$ cat src/rtl/dm_arb_if.sv
// Bus bundle between the two data-memory masters, the arbiter and the memory.
// slave: arbiter side; master: masters/memory side (testbench, CPU glue).
interface dm_arb_if #(
    parameter int AW = 10,
    parameter int DW = 32
);
    logic          m0_req;
    logic          m0_we;
    logic [AW-1:0] m0_addr;
    logic [DW-1:0] m0_wdata;
    logic          m0_gnt;
    logic [DW-1:0] m0_rdata;
    logic          m0_rvalid;
    logic          cpu_stall;

    logic          m1_req;
    logic          m1_lock;
    logic          m1_we;
    logic [AW-1:0] m1_addr;
    logic [DW-1:0] m1_wdata;
    logic          m1_gnt;
    logic [DW-1:0] m1_rdata;
    logic          m1_rvalid;

    logic [AW-1:0] mem_addr;
    logic [DW-1:0] mem_din;
    logic          mem_we;
    logic [DW-1:0] mem_dout;

    modport slave (
        input  m0_req, m0_we, m0_addr, m0_wdata,
        output m0_gnt, m0_rdata, m0_rvalid, cpu_stall,
        input  m1_req, m1_lock, m1_we, m1_addr, m1_wdata,
        output m1_gnt, m1_rdata, m1_rvalid,
        output mem_addr, mem_din, mem_we,
        input  mem_dout
    );

    modport master (
        output m0_req, m0_we, m0_addr, m0_wdata,
        input  m0_gnt, m0_rdata, m0_rvalid, cpu_stall,
        output m1_req, m1_lock, m1_we, m1_addr, m1_wdata,
        input  m1_gnt, m1_rdata, m1_rvalid,
        input  mem_addr, mem_din, mem_we,
        output mem_dout
    );
endinterface

$ cat src/rtl/dm_arb.sv
// Two-master round-robin arbiter for the single-port data memory, with a
// bounded burst lock for master 1. Ports: clk, reset (async, active-low), bus.
module dm_arb #(
    parameter int AW        = 10,
    parameter int DW        = 32,
    parameter int BURST_MAX = 8
) (
    input  logic     clk,
    input  logic     reset,
    dm_arb_if.slave  bus
);
    localparam logic [7:0] BMAX = 8'(BURST_MAX);

    logic          prio;
    logic          locked;
    logic [7:0]    burst_cnt;
    logic          gnt0;
    logic          gnt1;
    logic          at_max;
    logic          lock_clr;
    logic          locked_nxt;
    logic          rd0;
    logic          rd1;
    logic [AW-1:0] addr_mux;
    logic [DW-1:0] rdata0_q;
    logic [DW-1:0] rdata1_q;
    logic          rvalid0_q;
    logic          rvalid1_q;

    assign at_max = (burst_cnt >= BMAX);

    // Contention only matters when both request; a lone requester always wins.
    always_comb begin
        gnt0 = 1'b0;
        gnt1 = 1'b0;
        if (!(bus.m0_req && bus.m1_req)) begin
            gnt0 = bus.m0_req;
            gnt1 = bus.m1_req;
        end else if (locked) begin
            gnt1 = !at_max;
            gnt0 = at_max;
        end else begin
            gnt0 = !prio;
            gnt1 = prio;
        end
    end

    assign addr_mux      = gnt1 ? bus.m1_addr : bus.m0_addr;
    assign bus.mem_addr  = addr_mux;
    assign bus.mem_din   = gnt1 ? bus.m1_wdata : bus.m0_wdata;
    assign bus.mem_we    = (gnt1 & bus.m1_we) | (gnt0 & bus.m0_we);
    assign bus.m0_gnt    = gnt0;
    assign bus.m1_gnt    = gnt1;
    assign bus.cpu_stall = bus.m0_req & ~gnt0;

    assign rd0 = gnt0 & ~bus.m0_we;
    assign rd1 = gnt1 & ~bus.m1_we;

    // Lock survives only while master 1 keeps requesting with lock asserted
    // and master 0 has not been let through.
    assign lock_clr   = ~bus.m1_req | ~bus.m1_lock | gnt0;
    assign locked_nxt = (gnt1 & bus.m1_lock) | (locked & ~lock_clr);

    always_ff @(posedge clk or negedge reset) begin
        if (!reset) begin
            prio      <= 1'b0;
            locked    <= 1'b0;
            burst_cnt <= '0;
            rdata0_q  <= '0;
            rdata1_q  <= '0;
            rvalid0_q <= 1'b0;
            rvalid1_q <= 1'b0;
        end else begin
            if (gnt0 || gnt1)
                prio <= gnt0;
            locked <= locked_nxt;
            // Only grants taken while master 0 waits count toward the bound.
            if (!locked_nxt)
                burst_cnt <= '0;
            else if (locked && gnt1 && bus.m0_req && !at_max)
                burst_cnt <= burst_cnt + 8'd1;
            rvalid0_q <= rd0;
            rvalid1_q <= rd1;
            if (rd0)
                rdata0_q <= bus.mem_dout;
            if (rd1)
                rdata1_q <= bus.mem_dout;
        end
    end

    assign bus.m0_rdata  = rdata0_q;
    assign bus.m1_rdata  = rdata1_q;
    assign bus.m0_rvalid = rvalid0_q;
    assign bus.m1_rvalid = rvalid1_q;
endmodule

$ cat src/flat_wrapper.sv
// flat-port wrapper written by rule: the top's interface ports become plain ports
module dm_arb_flat 
#(
    parameter int AW        = 10,
    parameter int DW        = 32,
    parameter int BURST_MAX = 8
)
  (clk, reset, bus_m0_req, bus_m0_we, bus_m0_addr, bus_m0_wdata, bus_m0_gnt, bus_m0_rdata, bus_m0_rvalid, bus_cpu_stall, bus_m1_req, bus_m1_lock, bus_m1_we, bus_m1_addr, bus_m1_wdata, bus_m1_gnt, bus_m1_rdata, bus_m1_rvalid, bus_mem_addr, bus_mem_din, bus_mem_we, bus_mem_dout);
  dm_arb_if #(.AW(AW), .DW(DW)) bus_i ();
  input  logic clk;
  input  logic reset;
  input wire logic [$bits(bus_i.m0_req)-1:0] bus_m0_req;
  input wire logic [$bits(bus_i.m0_we)-1:0] bus_m0_we;
  input wire logic [$bits(bus_i.m0_addr)-1:0] bus_m0_addr;
  input wire logic [$bits(bus_i.m0_wdata)-1:0] bus_m0_wdata;
  output wire logic [$bits(bus_i.m0_gnt)-1:0] bus_m0_gnt;
  output wire logic [$bits(bus_i.m0_rdata)-1:0] bus_m0_rdata;
  output wire logic [$bits(bus_i.m0_rvalid)-1:0] bus_m0_rvalid;
  output wire logic [$bits(bus_i.cpu_stall)-1:0] bus_cpu_stall;
  input wire logic [$bits(bus_i.m1_req)-1:0] bus_m1_req;
  input wire logic [$bits(bus_i.m1_lock)-1:0] bus_m1_lock;
  input wire logic [$bits(bus_i.m1_we)-1:0] bus_m1_we;
  input wire logic [$bits(bus_i.m1_addr)-1:0] bus_m1_addr;
  input wire logic [$bits(bus_i.m1_wdata)-1:0] bus_m1_wdata;
  output wire logic [$bits(bus_i.m1_gnt)-1:0] bus_m1_gnt;
  output wire logic [$bits(bus_i.m1_rdata)-1:0] bus_m1_rdata;
  output wire logic [$bits(bus_i.m1_rvalid)-1:0] bus_m1_rvalid;
  output wire logic [$bits(bus_i.mem_addr)-1:0] bus_mem_addr;
  output wire logic [$bits(bus_i.mem_din)-1:0] bus_mem_din;
  output wire logic [$bits(bus_i.mem_we)-1:0] bus_mem_we;
  input wire logic [$bits(bus_i.mem_dout)-1:0] bus_mem_dout;
  assign bus_i.m0_req = bus_m0_req;
  assign bus_i.m0_we = bus_m0_we;
  assign bus_i.m0_addr = bus_m0_addr;
  assign bus_i.m0_wdata = bus_m0_wdata;
  assign bus_m0_gnt = bus_i.m0_gnt;
  assign bus_m0_rdata = bus_i.m0_rdata;
  assign bus_m0_rvalid = bus_i.m0_rvalid;
  assign bus_cpu_stall = bus_i.cpu_stall;
  assign bus_i.m1_req = bus_m1_req;
  assign bus_i.m1_lock = bus_m1_lock;
  assign bus_i.m1_we = bus_m1_we;
  assign bus_i.m1_addr = bus_m1_addr;
  assign bus_i.m1_wdata = bus_m1_wdata;
  assign bus_m1_gnt = bus_i.m1_gnt;
  assign bus_m1_rdata = bus_i.m1_rdata;
  assign bus_m1_rvalid = bus_i.m1_rvalid;
  assign bus_mem_addr = bus_i.mem_addr;
  assign bus_mem_din = bus_i.mem_din;
  assign bus_mem_we = bus_i.mem_we;
  assign bus_i.mem_dout = bus_mem_dout;
  dm_arb #(.AW(AW), .DW(DW), .BURST_MAX(BURST_MAX)) u_core (.clk(clk), .reset(reset), .bus(bus_i));
endmodule
$ cat config.mk
export PLATFORM = asap7
export DESIGN_NAME = dm_arb_flat
export DESIGN_NICKNAME = d
export VERILOG_FILES = /design/src/rtl/dm_arb_if.sv /design/src/rtl/dm_arb.sv /design/src/flat_wrapper.sv
export SDC_FILE = /design/constraint.sdc
export NUM_CORES = 1
export LEC_CHECK = 0
export BUFFER_PORTS_ARGS = -buffer_cell BUFx2_ASAP7_75t_R
export CAP_MARGIN = 10
export CORE_MARGIN = 1
export CORE_UTILIZATION = 45
export CORNER = BC
export CTS_CLUSTER_SIZE = 8
export DETAILED_ROUTE_END_ITERATION = 10
export GPL_TIMING_DRIVEN = 0
export HOLD_SLACK_MARGIN = 8.0
export PLACE_DENSITY = 0.77
export SETUP_SLACK_MARGIN = 15.0
export SYNTH_ARGS = -nofsm -noshare
export SYNTH_HDL_FRONTEND = slang
export SYNTH_SLANG_ARGS = --single-unit
export TNS_END_PERCENT = 100
$ cat constraint.sdc
# times in ps, capacitances in fF
create_clock -name clk -period 230 [get_ports clk]
set_clock_uncertainty 10 [all_clocks]
set_input_delay 11.5 -clock clk [delete_from_list [all_inputs] [get_ports clk]]
set_output_delay 11.5 -clock clk [all_outputs]
set_load 5 [all_outputs]
## Word-level counts from Yosys, hierarchy flattened

Index checks and enable logic that the tools add are counted.

- Bits in registers: 76
- Logic and storage cells: 42
- Input port bits: 123
- Output and inout bits: 112

- Mux-type cells: 8
- Add/sub/neg operators: 1
- Magnitude comparators: 1
- Bitwise operators: 17
- Reductions and logical operators: 7
- Eq/ne operators: 1

Operator list:

| cell | count |
|---|---|
| $mux 32 | 1 |
| $mux 8 | 2 |
| $mux 10 | 1 |
| $add 8x1->8 const B | 1 |
| $ge 8x4->1 const B | 1 |
| $and 1x1->1 | 7 |
| $not 1->1 | 6 |
| $logic_and 1x1->1 | 4 |
| $mux 1 | 4 |
| $or 1x1->1 | 4 |
| $logic_not 1->1 | 2 |
| $ne 2x2->1 const B | 1 |
| $logic_or 1x1->1 | 1 |

## Depth between registers and ports, before layout

Gate-level depths: netlist (run 1).

- Depth in word-level cells: 9
- Mapped depth: 9
- Depth with buffers taken out: 5

## Least setup slack after synthesis (run 1)

OpenSTA, ideal clock, no wires.

- Kind: register to output
- Start: register u_core.burst_cnt[7]
- End: output bus_mem_addr[1]
- Data required time: 208.5 ps
- Stages on the path, launching flop included: 9
- Path buffers: 3
- Data arrival time: 183.9 ps
- Path slack: 24.6 ps
- Path through: DFFASRHQNx1 > NAND2x1 > OR5x1 > BUFx3 > OA21x2 > BUFx6f > INVx8 > BUFx12f > AO21x1

- Longest elaborated chain between the ends: 5

RTL lines:

| what | RTL line | RTL |
|---|---|---|
| start: declaration | dm_arb.sv:16 | `logic [7:0] burst_cnt;` |
| start signal: assignment | dm_arb.sv:81 | `burst_cnt <= burst_cnt + 8'd1;` |
| $ge 8x4->1 | dm_arb.sv:30 | `assign at_max = (burst_cnt >= BMAX);` |
| $logic_not 1->1 | dm_arb.sv:40 | `gnt1 = !at_max;` |
| $mux 1 | dm_arb.sv:39 | `end else if (locked) begin` |
| $mux 1 | dm_arb.sv:36 | `if (!(bus.m0_req && bus.m1_req)) begin` |
| named net bus_m1_gnt | flat_wrapper.sv:25 | `output wire logic [$bits(bus_i.m1_gnt)-1:0] bus_m1_gnt;` |
| $mux 10 | dm_arb.sv:48 | `assign addr_mux = gnt1 ? bus.m1_addr : bus.m0_addr;` |
| end: declaration | flat_wrapper.sv:28 | `output wire logic [$bits(bus_i.mem_addr)-1:0] bus_mem_addr;` |

The timed path passes the listed nets, and every way through them passes these cells.

## Worst setup path after layout (run 1)

- Start: register u_core.burst_cnt[6]
- End: output bus_mem_din[22]

- Longest elaborated chain between the ends: 5

RTL lines:

| what | RTL line | RTL |
|---|---|---|
| $ge 8x4->1 | dm_arb.sv:30 |  |
| $logic_not 1->1 | dm_arb.sv:40 |  |
| $mux 1 | dm_arb.sv:39 |  |
| $mux 1 | dm_arb.sv:36 |  |
| $mux 32 | dm_arb.sv:50 | `assign bus.mem_din = gnt1 ? bus.m1_wdata : bus.m0_wdata;` |
| end: declaration | flat_wrapper.sv:29 | `output wire logic [$bits(bus_i.mem_din)-1:0] bus_mem_din;` |

Every way passes these cells.

==> impl_metrics.py, run 1 <==
metrics = {
    "outcome": {
        "status": "finished with violations",
        "violations": "negative setup slack",
    },
    "power_and_ir_drop": {
        "p_leak_nw": 53.74,
        "p_per_area_nw_per_um2": 17840,
        "peakVddDrop_mv": 6.779,
        "power_w": 0.001813,
    },
    "timing": {
        "setup-tns-final_ps": -1500,
        "rsz0062_at_grt": "true",
        "whs_ps": 0.5673,
        "tightest_slew_ps": 280.5,
        "slew_headroom_pct": 12.33,
        "setup_violations": 45,
        "fin_crit_sh_pct": 116.6,
        "hold_violations": 0,
        "drv_slew": 0,
        "setup_ws_ps": -38.22,
        "finalCriticalPeriod_ps": 268.2,
        "fmax_mhz": 3728,
    },
    "floorplanning": {
        "die_w_um": 13.86,
        "ioPinCount": 235,
        "rows": 43,
        "dieArea_um2": 192.0,
        "die_h_um": 13.86,
        "start_util_pct": 46.09,
        "core_area_um2": 137.3,
    },
    "setup_path": {
        "crit_path_start_kind": "flip-flop",
        "critical_path.cell_chain": "INVx1 -> OR5x1 -> BUFx3 -> OA21x2 -> BUFx6f -> INVx8 -> BUFx12f -> AO21x1 -> BUFx3",
        "worst_setup_path_end_kind": "output pin",
        "worstSetupPathType": "flip-flop to output pin",
        "critical_path.slowest_cell": "DFFASRHQNx1",
        "path_delay_family": "buffers and inverters",
        "required_ps": 209,
        "cpPeakStageDelay_ps": 44,
        "crit_arrival_ps": 247,
        "cp_common_cell": "BUFx3",
        "crit_buf_inv": 6,
        "path_max_fanout": 10,
    },
    "global_routing": {
        "busiest_layer": "M3",
        "grt_pass1_vias": 6253,
        "use_m3_pct": 24.69,
        "use_m2_pct": 23.42,
        "grt_pass1_wl_um": 3028,
        "grt_overflow": 0,
        "grtUsagem4_pct": 6.545,
        "grt_max_degree": 77,
        "grt_util_all_layers_pct": 12.08,
    },
    "logic_synthesis": {
        "syn_inst": 450,
        "ys_types": 29,
        "yosys_warnings": 1,
        "ys_seq_area_share_pct": 45.53,
        "synth_area_um2": 63.28,
        "synth-seq-cells": 76,
        "avgSynthCellArea_um2": 0.1406,
    },
    "finish": {
        "final_common_cell": "BUFx2",
        "n_antenna_cell": 0,
        "fin_nets": 1044,
        "drive_gt1_share_pct": 58.75,
        "syn2layout_area_growth_pct": 60.62,
        "layout_common_cells": "BUFx2, INVx1, DFFASRHQNx1, TIEHIx1, BUFx3",
        "fillers": 612,
    },
    "clock_network": {
        "h-tree-depth": 3,
        "cts-root-buf": "BUFx4",
        "clockBufferDepth": 2,
        "cts.clk_slew.worst_paths_ps": 17,
        "clock-sinks": 76,
        "cts_buffers": 9,
        "clk_latency_ps": 46,
        "cts_tree": "done",
    },
    "route": {
        "drcViolationCount": 0,
        "wire_per_inst_um": 1.916,
        "ant_nets": 0,
        "dr_total_vias": 6523,
        "drtIter0Drc": 127,
        "drt-total-wl_um": 1939,
        "vias_per_cell": 6.446,
        "drtPass1Iterations": 4,
    },
    "placed_design": {
        "dpl.hpwl_um": 1344,
        "port_buffers": 232,
        "routabilityCongestion": 0.6003,
    },
    "flow_run": {
        "max_cap_violations": 0,
    },
    "worst_hold_path": {
        "hold_class": "input port to async pin",
    },
}
==> registers in the layout, summed over array words and instances (netlist names) <==
signal,count
u_core.prio,1
u_core.bus.m1_rdata,32
u_core.bus.m1_rvalid,1
u_core.bus.m0_rvalid,1
u_core.burst_cnt,8
u_core.locked,1
u_core.bus.m0_rdata,32
==> area by class of cell <==
type                            instances  area (µm²)  area share, %
Clock inverter                          2      0.1458         0.1435
Clock buffer                           14       1.866          1.836
Tap cell                               86       2.508          2.467
Tie cell                               76       3.324          3.271
Multi-Input combinational cell        249       26.49          26.07
Sequential cell                        76       28.81          28.35
Inverter                               81       3.703          3.644
Buffer                                 43       5.482          5.394
Timing Repair Buffer                  385       29.31          28.83
==> final timing paths <==
| check | start | endpoint | slack, ps | cells after the start |
|---|---|---|---|---|
| worst min register to register | u_core.bus.m1_rdata[27]$_DFFE_PN0P_ | u_core.bus.m1_rdata[27]$_DFFE_PN0P_ | 28 | 1 |
| worst min-delay path | reset | u_core.bus.m1_rdata[26]$_DFFE_PN0P_ | 0.6 | 2 |
| min in group clk | bus_m1_lock | u_core.burst_cnt[0]$_DFFE_PN0P_ | 11 | 5 |
| worst max-delay path | u_core.burst_cnt[6]$_DFFE_PN0P_ | bus_mem_din[22] | -38 | 9 |
| max in group asynchronous | reset | u_core.burst_cnt[2]$_DFFE_PN0P_ | 139 | 2 |
| worst max register to register | u_core.burst_cnt[6]$_DFFE_PN0P_ | u_core.bus.m1_rdata[13]$_DFFE_PN0P_ | 6 | 9 |
==> through the flow <==
step,instance area [µm²],instances,utilization (%),setup WS [ps]
detailed placement,85.98,843,62.62,4.104
floorplan,66.56,525,-,24.58
finish,101.6,1012,74.03,-38.22
global placement,85.98,843,62.62,5.000
CTS,100.9,1008,73.46,-35.63
global route,101.6,1012,74.03,-45.82
==> routing by layer <==
layer	part of all wire, %	vias to the layer above	routed length [µm]
M1	-	2418	-
M2	30	3375	589
M3	49	602	942
M4	15	128	287
M5	6.1	0	119
M6	0	0	0
M7	0	-	0
==> cells in the mapped netlist <==
cell	number	share of area, %
AND2x2	4	0.55
AND3x1	3	0.41
AND3x2	6	0.97
AND4x1	4	0.65
AND5x1	1	0.18
AO21x1	44	6.1
AOI211x1	1	0.28
BUFx12f	2	0.83
BUFx2	27	3.1
BUFx3	3	0.41
BUFx4f	3	0.55
BUFx6f	8	1.8
DFFASRHQNx1	76	46
INVx1	79	5.5
INVx4	1	0.14
INVx8	1	0.23
NAND2x1	33	4.6
NOR2x1	2	0.28
OA211x2	42	7.7
OA21x2	36	5.8
OA22x2	2	0.46
OA31x2	1	0.35
OAI22x1	30	6.9
OR2x2	2	0.28
OR3x1	2	0.28
OR4x1	32	5.2
OR5x1	2	0.37
TIEHIx1	1	0.069
XNOR2x2	2	0.51
==> timing repair <==
item | in CTS | in global routing
endpoints found under the setup margin | 78 | 94
pin swaps | 8 | 29
setup buffers | 11 | 3
gates cloned | 1 | 0
resized for setup | 70 | 13
hold endpoints to repair | 74 | 8
hold buffers | 137 | 1
==> logic make-up after synthesis <==
family	share of synthesized area (%)
AO/OA/AOI/OAI	27.63
XOR/XNOR	0.5069
buffers and inverters	12.58
flip-flops	45.53
other	0.06912
AND/OR/NAND/NOR	13.69
==> report_power, final <==
group          total [W]  switching [W]  internal, W
clock           0.000379       0.000169     0.000210
sequential      0.000578      0.0000492     0.000528
combinational   0.000856       0.000473     0.000383
total            0.00181       0.000691      0.00112
No activity file was read; power rests on OpenSTA's default activity.
==> run 2, diff against run 1 <==
--- a/config.mk
+++ b/config.mk
@@ -9,2 +9,3 @@
 export CAP_MARGIN = 10
+export CORE_ASPECT_RATIO = 0.7
 export CORE_MARGIN = 1
==> constraint.sdc (replaced) <==
# times in ps, capacitances in fF
create_clock -name clk -period 330 [get_ports clk]
set_clock_uncertainty 10 [all_clocks]
set_input_delay 33 -clock clk [delete_from_list [all_inputs] [get_ports clk]]
set_output_delay 33 -clock clk [all_outputs]
set_load 5 [all_outputs]
==> impl_metrics.py, run 2 (synthesized netlist as in run 1, its figures left out) <==
metrics = {
    "setup_path": {
        "worst_setup_path_end_kind": "output pin",
        "cp_common_cell": "BUFx6f",
        "worstSetupPathType": "flip-flop to output pin",
        "path_delay_family": "buffers and inverters",
        "critical_path.slowest_cell": "DFFASRHQNx1",
        "crit_buf_inv": 5,
        "crit_path_start_kind": "flip-flop",
        "required_ps": 287,
        "critical_path.cell_chain": "NAND2x1 -> OR5x1 -> BUFx3 -> OA21x2 -> BUFx6f -> INVx8 -> BUFx6f -> AO21x1 -> BUFx2",
        "crit_arrival_ps": 256,
        "path_max_fanout": 10,
        "cpPeakStageDelay_ps": 51,
    },
    "finish": {
        "syn2layout_area_growth_pct": 45.74,
        "post-route-util_pct": 67.32,
        "drive_gt1_share_pct": 54.28,
        "layout_common_cells": "BUFx2, INVx1, DFFASRHQNx1, TIEHIx1, AO21x1",
        "fin_nets": 960,
        "final_common_cell": "BUFx2",
        "fin_area_um2": 92.22,
        "n_antenna_cell": 0,
    },
    "global_routing": {
        "grt_max_degree": 77,
        "grt_overflow": 0,
        "grt_pass1_vias": 6001,
        "grt_util_all_layers_pct": 11.37,
        "grt_pass1_wl_um": 2814,
    },
    "clock_network": {
        "cts_setup_buffers": 0,
        "cts_buffers": 9,
        "h-tree-depth": 3,
        "clockBufferDepth": 2,
        "clock-sinks": 76,
        "clk_latency_ps": 47,
        "cts-root-buf": "BUFx4",
        "cts.clk_slew.worst_paths_ps": 18,
        "cts-resized-gates": 0,
        "cts_tree": "done",
    },
    "route": {
        "ant_nets": 0,
        "drcViolationCount": 0,
        "vias_per_cell": 6.730,
        "drtPass1Iterations": 4,
        "m3WireLength_um": 816,
        "dr_total_vias": 6151,
        "wire_per_inst_um": 2.022,
        "wl_m4_um": 220,
        "wirelength_m2_um": 622,
        "drtIter0Drc": 175,
        "drt-total-wl_um": 1848,
    },
    "floorplanning": {
        "die_h_um": 11.92,
        "ioPinCount": 235,
        "rows": 36,
        "dieArea_um2": 192.8,
        "start_util_pct": 46.19,
        "core_area_um2": 137.0,
        "die_w_um": 16.17,
    },
    "worst_hold_path": {
        "hold_class": "input port to flip-flop",
    },
    "timing": {
        "setup-tns-final_ps": 0,
        "rsz0062_at_grt": "false",
        "hold_violations": 0,
        "fmax_mhz": 3340,
        "whs_ps": 11.90,
        "finalCriticalPeriod_ps": 299.4,
        "slew_headroom_pct": 14.37,
        "setup_violations": 0,
        "drv_slew": 0,
        "fin_crit_sh_pct": 90.73,
        "tightest_slew_ps": 274.0,
    },
    "power_and_ir_drop": {
        "p_per_area_nw_per_um2": 12750,
        "power_w": 0.001175,
        "p_leak_nw": 44.71,
        "peakVddDrop_mv": 3.448,
    },
    "placed_design": {
        "placed_cell_area_um2": 85.57,
        "routabilityCongestion": 0.6022,
        "dpl.hpwl_um": 1422,
        "port_buffers": 232,
    },
    "outcome": {
        "status": "finished clean",
    },
    "flow_run": {
        "max_cap_violations": 0,
    },
}
run 2: cell count changes in the layout (fill, tap and decap cells not counted), moves of 2 or more:
| cell | previous run | this run |
|---|---|---|
| BUFx3 | 58 | 3 |
| BUFx12 | 3 | 1 |
| BUFx6f | 13 | 8 |
| BUFx12f | 9 | 2 |
| BUFx2 | 347 | 331 |
run 2: worst paths after layout:
kind                                                     start                             endpoint  slack (ps)  cells past startpoint
max                            u_core.burst_cnt[3]$_DFFE_PN0P_                      bus_mem_din[25]          31                      9
min                                           bus_mem_dout[17]  u_core.bus.m1_rdata[17]$_DFFE_PN0P_          12                      5
max reg2reg                    u_core.burst_cnt[3]$_DFFE_PN0P_  u_core.bus.m0_rdata[20]$_DFFE_PN0P_         103                      6
min reg2reg                u_core.bus.m1_rdata[12]$_DFFE_PN0P_  u_core.bus.m1_rdata[12]$_DFFE_PN0P_          29                      1
max in group asynchronous                                reset      u_core.burst_cnt[1]$_DFFE_PN0P_         229                      1
min in group asynchronous                                reset   u_core.bus.m0_rdata[6]$_DFFE_PN0P_          15                      1
run 2: repair_timing:
item	4_1_cts	5_1_grt
setup endpoints to repair	0	0
hold buffers	68	1
endpoints found under the hold margin	68	1
run 2: worst reg2reg max path, stage by stage (launching register included):
cell	delay [ps]
DFFASRHQNx1	52
AND2x2	24
AND4x1	28
OR3x1	30
INVx1	20
BUFx2	29
OA21x2	22
run 2: final cells by class:
| class | instances | area (µm²) |
|---|---|---|
| fill | 736 | 44.78 |
| sequential | 76 | 28.81 |
| tap | 72 | 2.100 |
| timing repair buffer | 301 | 21.94 |
| multi-input combinational | 249 | 26.46 |
| buffer | 43 | 4.272 |
| inverter | 81 | 3.689 |
| clock buffer | 13 | 1.371 |
| tie | 76 | 3.324 |
| clock inverter | 3 | 0.2479 |
run 2: per-stage QoR:
step	setup slack, ps	std cells
finish	30.60	914
global placement	85.56	829
global route	21.12	914
detailed placement	84.47	829
floorplan	103.1	525
CTS	31.59	913
run 2: where the power goes:
part	switching, W	internal, W	total, W
Clock	0.000121	0.000102	0.000223
Combinational	0.000319	0.000231	0.000550
Sequential	0.0000342	0.000368	0.000402
run 2: per-layer routing:
metal	part of all wire [%]	up-vias	GRT usage (%)
M1	-	2250	-
M2	34	3174	25.20
M3	44	521	21.61
M4	12	206	4.190
M5	10	0	5.196
M6	0	0	0
M7	0	-	0
